--- config.mk ---
export PLATFORM = ihp-sg13g2
export DESIGN_NAME = rr_req_arbiter_flat
export DESIGN_NICKNAME = d
export VERILOG_FILES = /design/src/rtl/rr_req_arbiter_if.sv /design/src/rtl/rr_req_arbiter.sv /design/src/flat_wrapper.sv
export SDC_FILE = /design/constraint.sdc
export NUM_CORES = 1
export LEC_CHECK = 0
export BUFFER_PORTS_ARGS = -buffer_cell sg13g2_buf_2
export CAP_MARGIN = 10
export CORE_AREA = 18 18 81 84
export DETAILED_ROUTE_END_ITERATION = 8
export DIE_AREA = 0 0 99 102
export PLACE_DENSITY = 0.66
export SYNTH_ARGS = -nofsm -noshare
export SYNTH_HDL_FRONTEND = slang
export SYNTH_SLANG_ARGS = --single-unit
--- constraint.sdc ---
create_clock -name clk -period 2.1 [get_ports clk]
set_input_delay 0.21 -clock clk [delete_from_list [all_inputs] [get_ports clk]]
set_output_delay 0.21 -clock clk [all_outputs]
set_load 0.05 [all_outputs]
--- src/rtl/rr_req_arbiter_if.sv ---
// Request/grant bundle between four requesters, the arbiter and the downstream encoder.
// Latency: none, wires only.
// Backpressure: none; requesters hold req high until they see their grant bit.
interface rr_req_arbiter_if;
  logic [3:0] req;
  logic [3:0] grant;
  logic       grant_valid;
  logic       timeout;

  // Arbiter side: samples requests and drives the registered grant outputs.
  modport master (
    input  req,
    output grant,
    output grant_valid,
    output timeout
  );

  // Requester/encoder side.
  modport slave (
    output req,
    input  grant,
    input  grant_valid,
    input  timeout
  );
endinterface

--- src/rtl/rr_req_arbiter.sv ---
// Four-way round-robin arbiter with a minimum grant hold, one idle gap cycle between grants, optional watchdog (ARB_TIMEOUT_EN).
// Latency: a req sampled at edge N in IDLE/GAP is granted after edge N; all outputs are registered.
// Backpressure: a held grant is never preempted; the others wait until the holder releases (or the watchdog fires).
module rr_req_arbiter #(
  parameter int HOLD_CYCLES = 4,
  parameter int MAX_GRANT   = 16
) (
  input  logic           clk,
  input  logic           rst,
  rr_req_arbiter_if.master arb
);

  localparam int CW = $clog2(MAX_GRANT + 1);

  localparam logic [1:0] IDLE = 2'b00;
  localparam logic [1:0] HOLD = 2'b01;
  localparam logic [1:0] GAP  = 2'b10;

  localparam logic [CW-1:0] HOLD_LAST = CW'(HOLD_CYCLES - 1);
  localparam logic [CW-1:0] CNT_MAX   = {CW{1'b1}};

  logic [1:0]    state;
  logic [1:0]    ptr;
  logic [1:0]    owner;
  logic [CW-1:0] hold_cnt;
  logic [3:0]    grant_q;
  logic          grant_valid_q;

  logic          any_req;
  logic [1:0]    win_idx;
  logic [1:0]    cand;
  logic          release_ok;

  // First requesting index at or after ptr; the lowest offset is written last so it wins.
  always_comb begin
    any_req = |arb.req;
    win_idx = ptr;
    cand    = '0;
    for (int i = 3; i >= 0; i--) begin
      cand = ptr + 2'(i);
      if (arb.req[cand]) begin
        win_idx = cand;
      end
    end
  end

  // The holder may leave HOLD only once the minimum hold has run and its request is gone.
  assign release_ok = (hold_cnt >= HOLD_LAST) && !arb.req[owner];

`ifdef ARB_TIMEOUT_EN
  localparam logic [CW-1:0] MAX_LAST = CW'(MAX_GRANT - 1);
  logic timeout_q;
`endif

  // Grant state machine: arbitrate in IDLE/GAP, hold the winner, then force one empty cycle.
  always_ff @(posedge clk) begin
    if (rst) begin
      state         <= IDLE;
      ptr           <= 2'd0;
      owner         <= 2'd0;
      hold_cnt      <= '0;
      grant_q       <= 4'b0000;
      grant_valid_q <= 1'b0;
`ifdef ARB_TIMEOUT_EN
      timeout_q     <= 1'b0;
`endif
    end else begin
`ifdef ARB_TIMEOUT_EN
      timeout_q <= 1'b0;
`endif
      case (state)
        IDLE, GAP: begin
          if (any_req) begin
            grant_q       <= 4'b0001 << win_idx;
            grant_valid_q <= 1'b1;
            owner         <= win_idx;
            ptr           <= win_idx + 2'd1;
            hold_cnt      <= '0;
            state         <= HOLD;
          end else begin
            grant_q       <= 4'b0000;
            grant_valid_q <= 1'b0;
            state         <= IDLE;
          end
        end
        HOLD: begin
          if (release_ok) begin
            grant_q       <= 4'b0000;
            grant_valid_q <= 1'b0;
            state         <= GAP;
          end
`ifdef ARB_TIMEOUT_EN
          // A requester that never lets go loses the grant; ptr already points past it.
          else if (hold_cnt >= MAX_LAST) begin
            grant_q       <= 4'b0000;
            grant_valid_q <= 1'b0;
            timeout_q     <= 1'b1;
            state         <= GAP;
          end
`endif
          else if (hold_cnt != CNT_MAX) begin
            hold_cnt <= hold_cnt + CW'(1);
          end
        end
        default: begin
          grant_q       <= 4'b0000;
          grant_valid_q <= 1'b0;
          state         <= IDLE;
        end
      endcase
    end
  end

  assign arb.grant       = grant_q;
  assign arb.grant_valid = grant_valid_q;
`ifdef ARB_TIMEOUT_EN
  assign arb.timeout     = timeout_q;
`else
  assign arb.timeout     = 1'b0;
`endif

endmodule

--- src/flat_wrapper.sv ---
// flat-port wrapper written by rule: the top's interface ports become plain ports
module rr_req_arbiter_flat 
#(
  parameter int HOLD_CYCLES = 4,
  parameter int MAX_GRANT   = 16
)
  (clk, rst, arb_req, arb_grant, arb_grant_valid, arb_timeout);
  rr_req_arbiter_if arb_i ();
  input  logic clk;
  input  logic rst;
  input wire logic [$bits(arb_i.req)-1:0] arb_req;
  output wire logic [$bits(arb_i.grant)-1:0] arb_grant;
  output wire logic [$bits(arb_i.grant_valid)-1:0] arb_grant_valid;
  output wire logic [$bits(arb_i.timeout)-1:0] arb_timeout;
  assign arb_i.req = arb_req;
  assign arb_grant = arb_i.grant;
  assign arb_grant_valid = arb_i.grant_valid;
  assign arb_timeout = arb_i.timeout;
  rr_req_arbiter #(.HOLD_CYCLES(HOLD_CYCLES), .MAX_GRANT(MAX_GRANT)) u_core (.clk(clk), .rst(rst), .arb(arb_i));
endmodule
--- ihp-sg13g2_excerpts/config.mk ---
# Excerpt of ihp-sg13g2/config.mk
# A value set with ?= is a default, which the design's own settings replace.
export DONT_USE_CELLS += \
sg13g2_lgcp_1 \
sg13g2_sighold \
sg13g2_slgcp_1 \
sg13g2_dfrbp_2
export MIN_ROUTING_LAYER    ?= Metal2
export MAX_ROUTING_LAYER    ?= Metal5
--- ihp-sg13g2_excerpts/tech.lef ---
# Excerpt of ihp-sg13g2/lef/sg13g2_tech.lef
LAYER Metal2
  TYPE ROUTING ;
  DIRECTION VERTICAL ;
  PITCH 0.48 ;
  WIDTH 0.20 ;
END Metal2
LAYER Metal3
  TYPE ROUTING ;
  DIRECTION HORIZONTAL ;
  PITCH 0.42 ;
  WIDTH 0.20 ;
END Metal3
LAYER Metal4
  TYPE ROUTING ;
  DIRECTION VERTICAL ;
  PITCH 0.48 ;
  WIDTH 0.20 ;
END Metal4
LAYER Metal5
  TYPE ROUTING ;
  DIRECTION HORIZONTAL ;
  PITCH 0.42 ;
  WIDTH 0.20 ;
END Metal5
# Excerpt of ihp-sg13g2/lef/sg13g2_stdcell.lef
SITE CoreSite
  CLASS CORE ;
  SIZE 0.48 BY 3.78 ;
END CoreSite
--- ihp-sg13g2_excerpts/setRC.tcl ---
# Excerpt of ihp-sg13g2/setRC.tcl
# Resistance in kohm and capacitance in pF, per um of wire. Final timing uses extracted values instead.
set_layer_rc -layer Metal2 -resistance 2.53519E-03 -capacitance 1.69121E-04
set_layer_rc -layer Metal3 -resistance 1.54329E-03 -capacitance 1.82832E-04
set_layer_rc -layer Metal4 -resistance 6.31424E-04 -capacitance 1.66454E-04
set_layer_rc -layer Metal5 -resistance 6.84051E-04 -capacitance 8.57431E-05
set_wire_rc -signal -resistance 2.07259E-03 -capacitance 1.73072E-04
set_wire_rc -clock -resistance 2.48603E-03 -capacitance 1.44812E-04
--- ihp-sg13g2_excerpts/cells.lib ---
/* An excerpt, not the whole library; the values are those that the flow read. It holds, for a
   selection of cell families, the type with the most total area after synthesis of run 1. Some
   cells of the worst setup path after synthesis of run 1 are included. Some of that path's arcs
   have their delay table, with only the index points near the path's slews and loads. Of an arc's
   conditions, only those that set its delay on the path are kept. The other tables are samples, cut
   to their first index points. Everything else is left out. */
/* ihp-sg13g2/lib/sg13g2_stdcell_typ_1p20V_25C.lib */
library (sg13g2_stdcell_typ_1p20V_25C) {
  delay_model : table_lookup;
  capacitive_load_unit (1,pf);
  leakage_power_unit : "1pW";
  time_unit : "1ns";
  voltage_unit : "1V";
  nom_temperature : 25;
  nom_voltage : 1.2;
  operating_conditions (sg13g2_stdcell_typ_1p20V_25C) {
    process : 1;
    temperature : 25;
    voltage : 1.2;
  }
  power_lut_template (POWER_7x7ds1) {
    variable_1 : input_transition_time;
    variable_2 : total_output_net_capacitance;
  }
  lu_table_template (TIMING_DELAY_7x7ds1) {
    variable_1 : input_net_transition;
    variable_2 : total_output_net_capacitance;
  }
  power_lut_template (passive_POWER_7x1ds1) {
    variable_1 : input_transition_time;
  }
  cell (sg13g2_a21oi_1) {
    area : 9.072;
    cell_leakage_power : 114.477;
    pin (Y) {
      direction : "output";
      function : "!((A1*A2)+B1)";
      max_capacitance : 0.3;
      timing () {
        related_pin : "A2";
        timing_sense : negative_unate;
        timing_type : combinational;
        cell_fall (TIMING_DELAY_7x7ds1) {
          index_1 ("0.0186, 0.0966");
          index_2 ("0.001, 0.0234, 0.039");
          values ( \
            "0.0437264, 0.138243, 0.202253", \
            "0.0725252, 0.175583, 0.240124" \
          );
        }
      }
      internal_power () {
        related_pin : "B1";
        rise_power (POWER_7x7ds1) {
          index_1 ("0.0186, 0.0966, 0.174");
          index_2 ("0.001, 0.0234");
          values ( \
            "0.00220478, 0.00264468", \
            "0.00214634, 0.00240001", \
            "0.00229774, 0.00232475" \
          );
        }
      }
    }
    pin (A1) {
      direction : "input";
      capacitance : 0.00301392;
      rise_capacitance : 0.00298592;
      fall_capacitance : 0.00304192;
    }
    pin (A2) {
      direction : "input";
      capacitance : 0.00304949;
      rise_capacitance : 0.00309582;
      fall_capacitance : 0.00300316;
    }
    pin (B1) {
      direction : "input";
      capacitance : 0.00287829;
      rise_capacitance : 0.0029488;
      fall_capacitance : 0.00280779;
    }
  }
  cell (sg13g2_a221oi_1) {
    area : 14.5152;
    pin (Y) {
      direction : "output";
      function : "!((A1*A2)+(B1*B2)+C1)";
      max_capacitance : 0.3;
      timing () {
        related_pin : "A2";
        timing_sense : negative_unate;
        timing_type : combinational;
        when : "(A1 * B1 * !B2 * !C1)";
        cell_rise (TIMING_DELAY_7x7ds1) {
          index_1 ("0.0186, 0.0966, 0.174");
          index_2 ("0.001, 0.0234");
          values ( \
            "0.118621, 0.318279", \
            "0.148888, 0.349803", \
            "0.16945, 0.373222" \
          );
        }
      }
    }
    pin (A1) {
      direction : "input";
      capacitance : 0.00296655;
      rise_capacitance : 0.00294125;
      fall_capacitance : 0.00299185;
    }
    pin (A2) {
      direction : "input";
      capacitance : 0.00300247;
      rise_capacitance : 0.00305076;
      fall_capacitance : 0.00295419;
    }
    pin (B1) {
      direction : "input";
      capacitance : 0.00292453;
      rise_capacitance : 0.00291621;
      fall_capacitance : 0.00293285;
    }
    pin (B2) {
      direction : "input";
      capacitance : 0.00302059;
      rise_capacitance : 0.00308525;
      fall_capacitance : 0.00295594;
    }
    pin (C1) {
      direction : "input";
      capacitance : 0.0028559;
      rise_capacitance : 0.00293337;
      fall_capacitance : 0.00277843;
    }
  }
  cell (sg13g2_dfrbpq_1) {
    area : 48.9888;
    cell_leakage_power : 510.516;
    pin (Q) {
      direction : "output";
      function : "IQ";
      max_capacitance : 0.3;
    }
    pin (CLK) {
      direction : "input";
      capacitance : 0.00276968;
      rise_capacitance : 0.00296935;
      fall_capacitance : 0.00253673;
      internal_power () {
        rise_power (passive_POWER_7x1ds1) {
          index_1 ("0.0186, 0.0966");
          values ( \
            "0.0110468, 0.0106605" \
          );
        }
      }
    }
    pin (D) {
      direction : "input";
      capacitance : 0.00141962;
      rise_capacitance : 0.00140953;
      fall_capacitance : 0.00142972;
    }
    pin (RESET_B) {
      direction : "input";
      capacitance : 0.00508666;
      rise_capacitance : 0.00509659;
      fall_capacitance : 0.00507838;
    }
    ff (IQ,IQN) {
      clear : "RESET_B'";
      clocked_on : "CLK";
      next_state : "D";
    }
  }
  cell (sg13g2_nand2_1) {
    area : 7.2576;
    cell_leakage_power : 81.2456;
    pin (Y) {
      direction : "output";
      function : "!(A*B)";
      max_capacitance : 0.3;
    }
    pin (A) {
      direction : "input";
      capacitance : 0.00288593;
      rise_capacitance : 0.00292764;
      fall_capacitance : 0.00284422;
    }
    pin (B) {
      direction : "input";
      capacitance : 0.00297812;
      rise_capacitance : 0.00309603;
      fall_capacitance : 0.0028602;
    }
  }
  cell (sg13g2_nor2_1) {
    area : 7.2576;
    cell_leakage_power : 82.9235;
    pin (Y) {
      direction : "output";
      function : "!(A+B)";
      max_capacitance : 0.3;
    }
    pin (A) {
      direction : "input";
      capacitance : 0.00304068;
      rise_capacitance : 0.00301218;
      fall_capacitance : 0.00306918;
    }
    pin (B) {
      direction : "input";
      capacitance : 0.00291906;
      rise_capacitance : 0.00299277;
      fall_capacitance : 0.00284534;
    }
  }
  cell (sg13g2_nor2b_1) {
    area : 9.072;
    pin (Y) {
      direction : "output";
      function : "!(A+!B_N)";
      max_capacitance : 0.3;
      timing () {
        related_pin : "B_N";
        timing_sense : positive_unate;
        timing_type : combinational;
        cell_fall (TIMING_DELAY_7x7ds1) {
          index_1 ("0.0186, 0.0966");
          index_2 ("0.001, 0.0234");
          values ( \
            "0.0589287, 0.112919", \
            "0.0923238, 0.147495" \
          );
        }
      }
    }
    pin (A) {
      direction : "input";
      capacitance : 0.00292348;
      rise_capacitance : 0.00299738;
      fall_capacitance : 0.00284958;
    }
    pin (B_N) {
      direction : "input";
      capacitance : 0.00226593;
      rise_capacitance : 0.00229613;
      fall_capacitance : 0.00223574;
    }
  }
  cell (sg13g2_o21ai_1) {
    area : 9.072;
    cell_leakage_power : 126.64;
    pin (Y) {
      direction : "output";
      function : "!((A1+A2)*B1)";
      max_capacitance : 0.3;
    }
    pin (A1) {
      direction : "input";
      capacitance : 0.00337155;
      rise_capacitance : 0.00346418;
      fall_capacitance : 0.00327892;
    }
    pin (A2) {
      direction : "input";
      capacitance : 0.0033406;
      rise_capacitance : 0.00352754;
      fall_capacitance : 0.00315366;
    }
    pin (B1) {
      direction : "input";
      capacitance : 0.00320963;
      rise_capacitance : 0.00329962;
      fall_capacitance : 0.00311964;
    }
  }
  cell (sg13g2_or2_1) {
    area : 9.072;
    pin (X) {
      direction : "output";
      function : "(A+B)";
      max_capacitance : 0.3;
      timing () {
        related_pin : "B";
        timing_sense : positive_unate;
        timing_type : combinational;
        cell_fall (TIMING_DELAY_7x7ds1) {
          index_1 ("0.0186, 0.0966");
          index_2 ("0.001, 0.0234, 0.039");
          values ( \
            "0.0860163, 0.150795, 0.186651", \
            "0.117977, 0.183621, 0.219802" \
          );
        }
      }
    }
    pin (A) {
      direction : "input";
      capacitance : 0.00246875;
      rise_capacitance : 0.0024593;
      fall_capacitance : 0.00247819;
    }
    pin (B) {
      direction : "input";
      capacitance : 0.00229712;
      rise_capacitance : 0.00234896;
      fall_capacitance : 0.00224527;
    }
  }
  cell (sg13g2_or3_2) {
    area : 14.5152;
    pin (X) {
      direction : "output";
      function : "(A+B+C)";
      max_capacitance : 0.6;
      timing () {
        related_pin : "B";
        timing_sense : positive_unate;
        timing_type : combinational;
        cell_rise (TIMING_DELAY_7x7ds1) {
          index_1 ("0.174, 0.3294, 0.6408");
          index_2 ("0.001, 0.0468");
          values ( \
            "0.143737, 0.219537", \
            "0.187132, 0.267618", \
            "0.249438, 0.33874" \
          );
        }
      }
    }
    pin (A) {
      direction : "input";
      capacitance : 0.00258569;
      rise_capacitance : 0.00259398;
      fall_capacitance : 0.00257739;
    }
    pin (B) {
      direction : "input";
      capacitance : 0.00252154;
      rise_capacitance : 0.00255633;
      fall_capacitance : 0.00248675;
    }
    pin (C) {
      direction : "input";
      capacitance : 0.00239671;
      rise_capacitance : 0.002495;
      fall_capacitance : 0.00229842;
    }
  }
}
======== Use of the excerpt's cells after synthesis of run 1 ========
instances and area
  cell              count  area of all instances (um^2)
  dfrbpq_1          15     734.8
  a21oi_1           12     108.9
  o21ai_1           9      81.6
  nand2_1           10     72.6
  nor2_1            6      43.5
  nor2b_1           4      36.3
  or2_1             4      36.3
  a221oi_1          2      29.0
  or3_2             2      29.0
  other types (17)  39     395.5
  all cells         103    1567.6

======== Cell delays on the worst setup path before layout of run 1 ========
OpenSTA, ideal clock, no wires.
start of the path
  kind .................................... in2reg
  arrival at the input port ............... 0.2100 ns
arcs
  cell      pins    transitions  slew at the input (ns)  load capacitance (pF)  arc delay (ns)
  nor2b_1   B_N->Y  fall->fall   0.0000                  0.0054                 0.0615
  or2_1     B->X    fall->fall   0.0304                  0.0030                 0.0965
  a221oi_1  A2->Y   fall->rise   0.0280                  0.0198                 0.2896
  or3_2     B->X    rise->rise   0.3116                  0.0031                 0.1858
  a21oi_1   A2->Y   rise->fall   0.0338                  0.0014                 0.0512
at the end point
  arrival time ............................ 0.8946 ns
  data required time ...................... 1.9740 ns
  setup slack ............................. 1.0794 ns

==> results of run 1 <==
[worst min-delay path by stage]
stage / to / slack [ps] / cells past startpoint
after CTS: u_core.owner[0]$_SDFFE_PP0P_ / 200 / 2
after floorplan: u_core.owner[0]$_SDFFE_PP0P_ / 290 / 2
after global routing: u_core.owner[0]$_SDFFE_PP0P_ / 190 / 2
final: u_core.owner[0]$_SDFFE_PP0P_ / 210 / 2
after detailed placement: u_core.arb.grant[0]$_SDFFE_PP0P_ / 290 / 2
after global placement: u_core.arb.grant[3]$_SDFFE_PP0P_ / 290 / 2
[logic make-up (layout without fill, tap and decap cells)]
logic type	Yosys count	count (layout)	share of synthesized area, %
and+or+nand+nor	47	47	27.89
AOI/OAI and AO/OA	27	27	17.13
DFF	15	15	46.88
buffers and inverters	10	25	3.820
other	2	16	0.9260
xor gates and xnor gates	1	1	0.9260
muxes	1	1	2.431
[synth_stat cells]
master / count
o21ai_1: 9
nor2b_1: 4
dfrbpq_1: 15
a21oi_1: 12
and2_1: 4
nor4_1: 3
tiehi: 1
or2_1: 4
xnor2_1: 1
or3_2: 2
nand2b_1: 5
and3_1: 1
nand4_1: 2
buf_1: 3
nor2_1: 6
or4_1: 1
inv_1: 7
mux4_1: 1
a21oi_2: 1
nand3b_1: 3
a221oi_1: 2
a22oi_1: 2
nand3_1: 2
nand2_1: 10
a21o_1: 1
tielo: 1
[registers in the layout, summed over array words and instances, names as in the netlist]
name / flops
u_core.owner: 2
u_core.arb.grant: 4
u_core.ptr: 2
u_core.state: 1
u_core.hold_cnt: 5
u_core.arb.grant_valid: 1
[routing by layer]
layer	vias to the layer above	wire length [um]
Metal1	413	-
Metal2	348	1415
Metal3	8	1230
Metal4	0	35
Metal5	-	0
[power by group through the flow]
stage / Clock, mW / Combinational (mW) / Sequential (mW)
final: 0.118 / 0.109 / 0.422
after global routing: 0.138 / 0.120 / 0.424
after CTS: 0.125 / 0.107 / 0.422
after detailed placement: 0 / 0.106 / 0.428
after global placement: 0 / 0.105 / 0.428
after floorplan: 0 / 0.0666 / 0.440
[through the flow]
stage          std cells  hold slack (ps)  utilization, %  area, um^2  setup WS, ps
3_3_place_gp         126            288.5           43.71        1753         914.3
4_1_cts              132            196.6           44.98        1804         979.7
6_report             132            207.2           44.98        1804         960.4
5_1_grt              132            187.6           44.98        1804         844.4
2_1_floorplan        117            285.3               -        1669          1079
3_5_place_dp         126            291.0           43.71        1753         896.4
[area by class of cell]
class	count	area share [%]
sequential	15	40.74
clock inverter	1	0.3018
tie	16	6.439
inverter	7	2.113
clock buffer	5	2.515
multi-input combinational	76	42.05
timing repair buffer	12	5.835
==> results.toml, run 1 <==
[cells_and_area]
drive_gt1_share_pct = 13.64
antenna_cells = 0
multi_input_area_um2 = 758.4
area_delta_synth_final_pct = 15.05
fillers = 261
layout_common_cells = "15 x buf_2, 15 x dfrbpq_1, 15 x tiehi"
nets = 139
seq_area_um2 = 734.8

[die]
die_h_um = 102
rows = 17
fp.coreArea_um2 = 4010
nWellTaps = 0
die_w_um = 99
initial_core_util_pct = 39.10
die_area_um2 = 10100
io_pins = 12

[sta]
fmax_mhz = 877.5
period_needed_ps = 1140
fin_crit_sh_pct = 54.27
rsz0062_at_grt = "no"
hold_violations = 0
drv_fanout = 0
setup_viol = 0
tightest_slew_ps = 396.1
skew_ps = 9.103
finalSetupTns_ps = 0
drv_slew = 0
max-slew-margin-rel_pct = 84.20

[setup_path]
cp_num_cells = 5
crit_buf_inv = 0
cp_max_fo = 7
crit_chain = "nand2b_1, o21ai_1, a221oi_1, nand2_1, a21oi_1"
crit_end = "u_core.owner[0]$_SDFFE_PP0P_"
arrival_ps = 1200
critical-path-max-stage-delay_ps = 350
r2r_end = "u_core.owner[0]$_SDFFE_PP0P_"
end_kind = "flop"
crit_start = "u_core.ptr[1]$_SDFFE_PP0P_"
r2r_start = "u_core.ptr[1]$_SDFFE_PP0P_"
r2r_slack_ps = 960
reg2reg_depth = 5
crit_path_top_delay_cell = "a221oi_1"
cp.required_ps = 2160
path_delay_family = "compound AO/OA/AOI/OAI gates"
crit_type = "flop to flop"
start_kind = "flop"

[global_route]
grtUsagemetal2_pct = 10.58
track_usage_pct = 4.214
grt_util_metal4_pct = 0
grt_pass1_wl_um = 4456
antenna_found_initial = 0
grt.overflow.total = 0
grt-busiest-layer = "Metal2"
grt_max_degree = 9
grt_pass1_vias = 775
use_metal3_pct = 6.652

[synth]
avgSynthCellArea_um2 = 15.22
synth_top_area_cell = "dfrbpq_1"
ys_types = 26
synth_top_cell_area_share_pct = 46.88
syn-cell-area_um2 = 1568
ys_warn_count = 1
synth.top_cells.by_area = "dfrbpq_1 47%, a21oi_1 6.9%, o21ai_1 5.2%"
synth_seq_cells = 15
yosysSeqAreaShare_pct = 46.88
synthCells = 103

[clock_tree]
postCtsHoldBufs = 0
cts_root_buf = "buf_2"
h-tree-depth = 2
clk_pin_slew_worst_paths_ps = 50
insertion_delay_ps = 190
cts_tree = "done"
clock_path_buffers = 2
clkSinkCount = 15
cts_made_buffers = 5
cts_resized = 0
post-cts-setup-buffers = 0

[power_and_ir_drop]
p_switching_mw = 0.1476
ir_drop_v = 0.002225
power_mw = 0.6492
internal-power_mw = 0.5015
combPwrFrac_pct = 16.7
p_leak_nw = 140.5
sw_frac_of_total_pct = 22.74
pwr-share-seq_pct = 65.1
power_density_nw_per_um2 = 360.0
clock_power_share_pct = 18.2

[routing]
dr.pass1.iters = 4
drt_wl_total_um = 2681
dr_total_vias = 769
drt_iter0_markers = 104
ant_nets = 0
wl_per_cell_um = 20.31
drc_errors = 0
viasPerCell = 5.826

[placed_design]
dp_hpwl_um = 1927
port-buffer-count = 10
globalplace.congestion = 0.4716

[min_path]
min_path_type = "primary input to flop"
hp-start = "rst"

[run_status]
status = "finished, final reports clean"

[flow_run]
maxCapViolCount = 0
(Power assumes the default switching activity.)
==> inputs of run 2 (changes only) <==
ABC_AREA = 1   (was not set)
PLACE_DENSITY = 0.7   (was 0.66)
clock period = 1.1 ns   (was 2.1 ns; I/O delays follow)
==> run 2 against run 1 <==
  * The run now ends with negative setup slack unresolved
  * Register-to-register slack worse by 1000 ps
  * Sequential share of layout area is 5.6 points lower
  * Power grew to 2.8 times the previous value
  * Area after synthesis is 9.5% higher
  * Die area stayed put
  * Sequential cell count stayed put
  * Count of clock-buffer cells in the layout stayed put
  * Setup slack worse by 1000 ps
  * Critical path type unchanged
  * Largest power group unchanged
==> results.toml, run 2 <==
[sta]
hold_violations = 0
tightest_slew_ps = 178.5
setup_viol = 7
fmax_mhz = 842.4
worst_slack_ps = -87.02
drv_slew = 0
period_needed_ps = 1187
skew_ps = 4.803
fin_crit_sh_pct = 107.9
drv_fanout = 0
max-slew-margin-rel_pct = 92.88
rsz0062_at_grt = "yes"

[synth]
synth_top_area_cell = "dfrbpq_1"
synth.top_cells.by_area = "dfrbpq_1 43%, nand2_1 11%, a21oi_1 10%"
yosysSeqAreaShare_pct = 42.81
ys_warn_count = 1
ys_types = 22
synth_top_cell_area_share_pct = 42.81
synth_seq_cells = 15
synthCells = 130
ys_top_cells_by_count = "26 x nand2_1, 19 x a21oi_1, 18 x nor2_1"
synth_top_flop_cell = "dfrbpq_1"
syn-cell-area_um2 = 1716
yosysMostFrequentCell = "nand2_1"
avgSynthCellArea_um2 = 13.20

[setup_path]
end_kind = "flop"
cp.required_ps = 1160
arrival_ps = 1240
cp_max_fo = 8
start_kind = "flop"
crit_type = "flop to flop"

[routing]
dr.pass1.iters = 4
drc_errors = 0
metal2_length_um = 1589
wl_metal4_um = 148
drt_iter0_markers = 46
ant_nets = 0
dr_total_vias = 940
wl_per_cell_um = 16.83
drt_wl_total_um = 2996
dr_wl_metal3_um = 1258
viasPerCell = 5.281

[flow_run]
maxCapViolCount = 0

[die]
initial_core_util_pct = 42.81
die_area_um2 = 10100
die_w_um = 99
die_h_um = 102
fp.coreArea_um2 = 4010
rows = 17
nWellTaps = 0
io_pins = 12

[cells_and_area]
fin_util_pct = 52.53
multi_input_area_um2 = 869.1
fillers = 251
nets = 185
antenna_cells = 0
seq_area_um2 = 740.3
area_delta_synth_final_pct = 22.73
largest_reg_flops = 5
layout_common_cells = "20 x nand2_1, 20 x buf_1, 16 x a21oi_1"
drive_gt1_share_pct = 23.60
fin_area_um2 = 2107
regMostFlops = "u_core.hold_cnt"

[global_route]
grt_max_degree = 9
grt_pass1_wl_um = 5025
grt_pass1_vias = 908
antenna_found_initial = 0
grt.overflow.total = 0
track_usage_pct = 4.579

[clock_tree]
clk_pin_slew_worst_paths_ps = 50
insertion_delay_ps = 180
cts_made_buffers = 5
clock_path_buffers = 2
clkSinkCount = 15
postCtsHoldBufs = 0
cts_root_buf = "buf_2"
cts_tree = "done"
h-tree-depth = 2

[power_and_ir_drop]
ir_drop_v = 0.006380
power_density_nw_per_um2 = 860.6
p_leak_nw = 123.9

[min_path]
min_path_type = "primary input to flop"

[placed_design]
globalplace.congestion = 0.4820
port-buffer-count = 10
place_area_um2 = 1958
dp_hpwl_um = 2306

[run_status]
violations = "negative setup slack"
status = "finished with violations"
-- run 2: changes by cell type after synthesis, sizes merged, moves of 4 or more --
cell / delta
nor2: +13
inv: +9
nand2: +24
nand2b: -5
or2: -4
a21oi: +6
-- run 2: cell families after synthesis --
logic type | after synthesis | synth area share (%)
AO/OA/AOI/OAI | 28 | 14.80
XOR/XNOR | 2 | 1.691
buffers and inverters | 18 | 8.562
flip-flops | 15 | 42.81
other | 2 | 0.8457
AND/OR/NAND/NOR | 65 | 31.29
-- run 2: path summary, 6_finish.rpt --
check                                        start                               end  slack (ps)  depth (start not counted)
setup / recovery        u_core.ptr[0]$_SDFFE_PP0P_  u_core.arb.grant[3]$_SDFFE_PP0P_         -90                          8
hold / removal                                 rst  u_core.arb.grant[2]$_SDFFE_PP0P_         100                          2
setup reg to reg        u_core.ptr[0]$_SDFFE_PP0P_  u_core.arb.grant[3]$_SDFFE_PP0P_         -90                          8
hold reg to reg   u_core.arb.grant[3]$_SDFFE_PP0P_  u_core.arb.grant[3]$_SDFFE_PP0P_         300                          2
-- run 2: layer usage --
layer,part of all wire [%],track usage (%),vias to the layer above
Metal1,-,-,507
Metal2,53,11.28,397
Metal3,42,7.395,36
Metal4,4.9,0,0
Metal5,0,0,-
-- run 2: final cells by class --
class	instances	area share, %
Multi-Input combinational cell	95	41.26
Sequential cell	15	35.14
Timing Repair Buffer	30	11.20
Tie cell	16	5.512
Inverter	16	4.479
Clock buffer	5	2.153
Clock inverter	1	0.2584
-- run 2: power by group --
group / switching (mW) / internal, mW / total (mW)
Combinational: 0.427 / 0.260 / 0.687
Sequential: 0.0527 / 0.858 / 0.911
Clock: 0.122 / 0.0924 / 0.215
Total: 0.602 / 1.21 / 1.81
-- run 2: worst max-delay path: stages (launching register included) --
cell and delay (ps):
dfrbpq_2 250, xnor2_1 190, and2_1 150, nor2_2 40
nand2_2 50, nand3_1 90, nand2_2 70, nand3_1 120
a21oi_1 100
-- run 2: repair_timing --
| action | in CTS | in global routing |
|---|---|---|
| cloned | 0 | 0 |
| endpoints found under the setup margin | 8 | 13 |
| pin swaps | 1 | 9 |
| gates resized for setup | 4 | 11 |
| hold endpoints to repair | 0 | 0 |
| setup buffers | 1 | 5 |
-- run 2: per-stage QoR --
step / hold WS [ps] / worst slack, ps / instances / TNS [ps] / power, mW
detailed placement: 289.6 / -81.85 / 166 / -492.2 / 1.516
global placement: 275.6 / -30.64 / 166 / -77.78 / 1.501
floorplan: 162.7 / 60.15 / 144 / 0 / 1.376
CTS: 95.75 / -40.23 / 173 / -136.3 / 1.755
global route: 89.64 / -185.0 / 178 / -1170 / 1.933
finish: 100.4 / -87.02 / 178 / -434.8 / 1.813
==> inputs of run 3 (changes only) <==
BUFFER_PORTS_ARGS = not set   (was -buffer_cell sg13g2_buf_2)
DONT_BUFFER_PORTS = 1   (was not set)
PLACE_DENSITY = 0.56   (was 0.7)
SKIP_CTS_REPAIR_TIMING = 1   (was not set)
==> run 3 against run 2 <==
  * The flow finishes with violations (negative hold slack, negative setup slack)
  * Design area is 3.7% lower
  * Count of clock-buffer cells in the layout stayed put
  * Combinational power is 14% lower
  * Sequential share of layout area is 1.4 points higher
  * Hold slack worse by 130 ps
  * Clock power is 2% higher
  * Cell count is 6.2% lower
  * Highest routed layer unchanged
  * Power is 1.9% lower
  * Clock skew hardly changed
  * Largest cell class unchanged
==> results.toml, run 3 (same netlist as run 2, synthesis figures left out) <==
[run_status]
status = "finished with violations"
violations = "negative hold slack, negative setup slack"

[die]
die_area_um2 = 10100
die_w_um = 99
nWellTaps = 0
rows = 17
die_h_um = 102
fp.coreArea_um2 = 4010
io_pins = 12
initial_core_util_pct = 42.81

[global_route]
grt-busiest-layer = "Metal2"
grt_pass1_wl_um = 4687
use_metal3_pct = 6.838
grt_pass1_vias = 855
grtUsagemetal2_pct = 11.05
grt_util_metal4_pct = 0
antenna_found_initial = 0
grt.overflow.total = 0
grt_max_degree = 9
track_usage_pct = 4.370

[clock_tree]
insertion_delay_ps = 190
clkSinkCount = 15
clock_path_buffers = 2
cts_root_buf = "buf_2"
cts_tree = "done"
h-tree-depth = 2
clk_pin_slew_worst_paths_ps = 50
cts_made_buffers = 5

[setup_path]
end_kind = "flop"
crit_type = "flop to flop"
crit_buf_inv = 1
cp_num_cells = 9
r2r_start = "u_core.ptr[0]$_SDFFE_PP0P_"
start_kind = "flop"
crit_start = "u_core.ptr[0]$_SDFFE_PP0P_"
arrival_ps = 1220
crit_chain = "buf_8, xnor2_1, and2_1, nor2_2, nand2_2, nand3_1, nand2_2, nand3_1, a21oi_1"
r2r_slack_ps = -60
cp.required_ps = 1160
r2r_end = "u_core.arb.grant[3]$_SDFFE_PP0P_"
crit_end = "u_core.arb.grant[3]$_SDFFE_PP0P_"
path_delay_family = "simple AND/OR/NAND/NOR gates"
reg2reg_depth = 9
crit_path_top_delay_cell = "dfrbpq_2"
critical-path-max-stage-delay_ps = 200
cp_max_fo = 8

[power_and_ir_drop]
power_density_nw_per_um2 = 876.3
clock_power_share_pct = 12.3
internal-power_mw = 1.195
sw_frac_of_total_pct = 32.78
ir_drop_v = 0.007066
combPwrFrac_pct = 33.3
p_leak_nw = 127.8
power_mw = 1.778
pwr-share-seq_pct = 54.3
p_switching_mw = 0.5826

[cells_and_area]
drive_gt1_share_pct = 20.36
regMostFlops = "u_core.hold_cnt"
largest_reg_flops = 5
final_common_cell = "nand2_1"
final_cells = 167
nets = 174
area_delta_synth_final_pct = 18.18
layout_common_cells = "20 x nand2_1, 18 x buf_1, 16 x nor2_1"
antenna_cells = 0

[sta]
setup_viol = 7
drv_slew = 0
fin_crit_sh_pct = 105.5
worst_slack_ps = -60.38
max-slew-margin-rel_pct = 90.46
hold_violations = 5
fmax_mhz = 861.8
skew_ps = 5.171
tightest_slew_ps = 239.1
drv_fanout = 0
holdWs_ps = -27.90
rsz0062_at_grt = "yes"
finalSetupTns_ps = -248.8
period_needed_ps = 1160

[routing]
ant_nets = 0
drt_iter0_markers = 23
dr.pass1.iters = 4
drt_wl_total_um = 2925
dr_total_vias = 857
drc_errors = 0
viasPerCell = 5.132
wl_per_cell_um = 17.51

[flow_run]
maxCapViolCount = 0

[placed_design]
globalplace.congestion = 0.4495
port-buffer-count = 0
dp_hpwl_um = 2320
dp_cells = 159
pre_cts_ws_ps = -35.96

[min_path]
min_path_type = "primary input to flop"
## run 3: how the worst min path moves through the flow
stage	startpoint	endpoint	slack, ps	cells after the start
after CTS	rst	u_core.arb.grant[0]$_SDFFE_PP0P_	-30	1
after global routing	rst	u_core.arb.grant[0]$_SDFFE_PP0P_	-50	1
final	rst	u_core.arb.grant[2]$_SDFFE_PP0P_	-30	1
after floorplan	rst	u_core.arb.grant[0]$_SDFFE_PP0P_	160	1
after detailed placement	rst	u_core.arb.grant[1]$_SDFFE_PP0P_	170	1
after global placement	rst	u_core.arb.grant[1]$_SDFFE_PP0P_	170	1
## run 3: per-stage QoR
stage | hold WS, ps | util (%) | area [um^2]
after floorplan | 162.7 | - | 1818
after global placement | 168.9 | 47.51 | 1905
after detailed placement | 169.7 | 47.51 | 1905
after CTS | -28.15 | 48.78 | 1956
after global routing | -47.18 | 50.59 | 2029
final | -27.90 | 50.59 | 2029
## run 3: routing by layer
metal	vias to the layer above	wire length, um	part of all wire [%]
Metal5	-	0	0
Metal4	0	49	1.7
Metal3	10	1245	43
Metal2	361	1630	56
Metal1	486	-	-
## run 3: layout make-up
| class | instances | area [um^2] |
|---|---|---|
| clock buffers | 5 | 45.36 |
| clock inverters | 1 | 5.443 |
| fillers | 255 | 1981 |
| inverters | 16 | 96.16 |
| repair buffers | 19 | 154.2 |
| flip-flops and latches | 15 | 740.3 |
| multi-input cells | 95 | 870.9 |
| tie cells | 16 | 116.1 |
## run 3: power groups by stage
stage / Combinational, mW / Clock [mW] / Sequential, mW
after floorplan: 0.411 / 0 / 0.965
final: 0.593 / 0.219 / 0.965
after global routing: 0.663 / 0.251 / 0.975
after global placement: 0.539 / 0 / 0.972
after CTS: 0.544 / 0.229 / 0.961
after detailed placement: 0.539 / 0 / 0.973
## run 3: worst register-to-register path, delay by kind of cell (launching register included)
kind            cells  stage delay [ps]
flops               1              200
simple gates        6              510
xor+xnor            1              160
buf+inv             1               80
compound gates      1               90
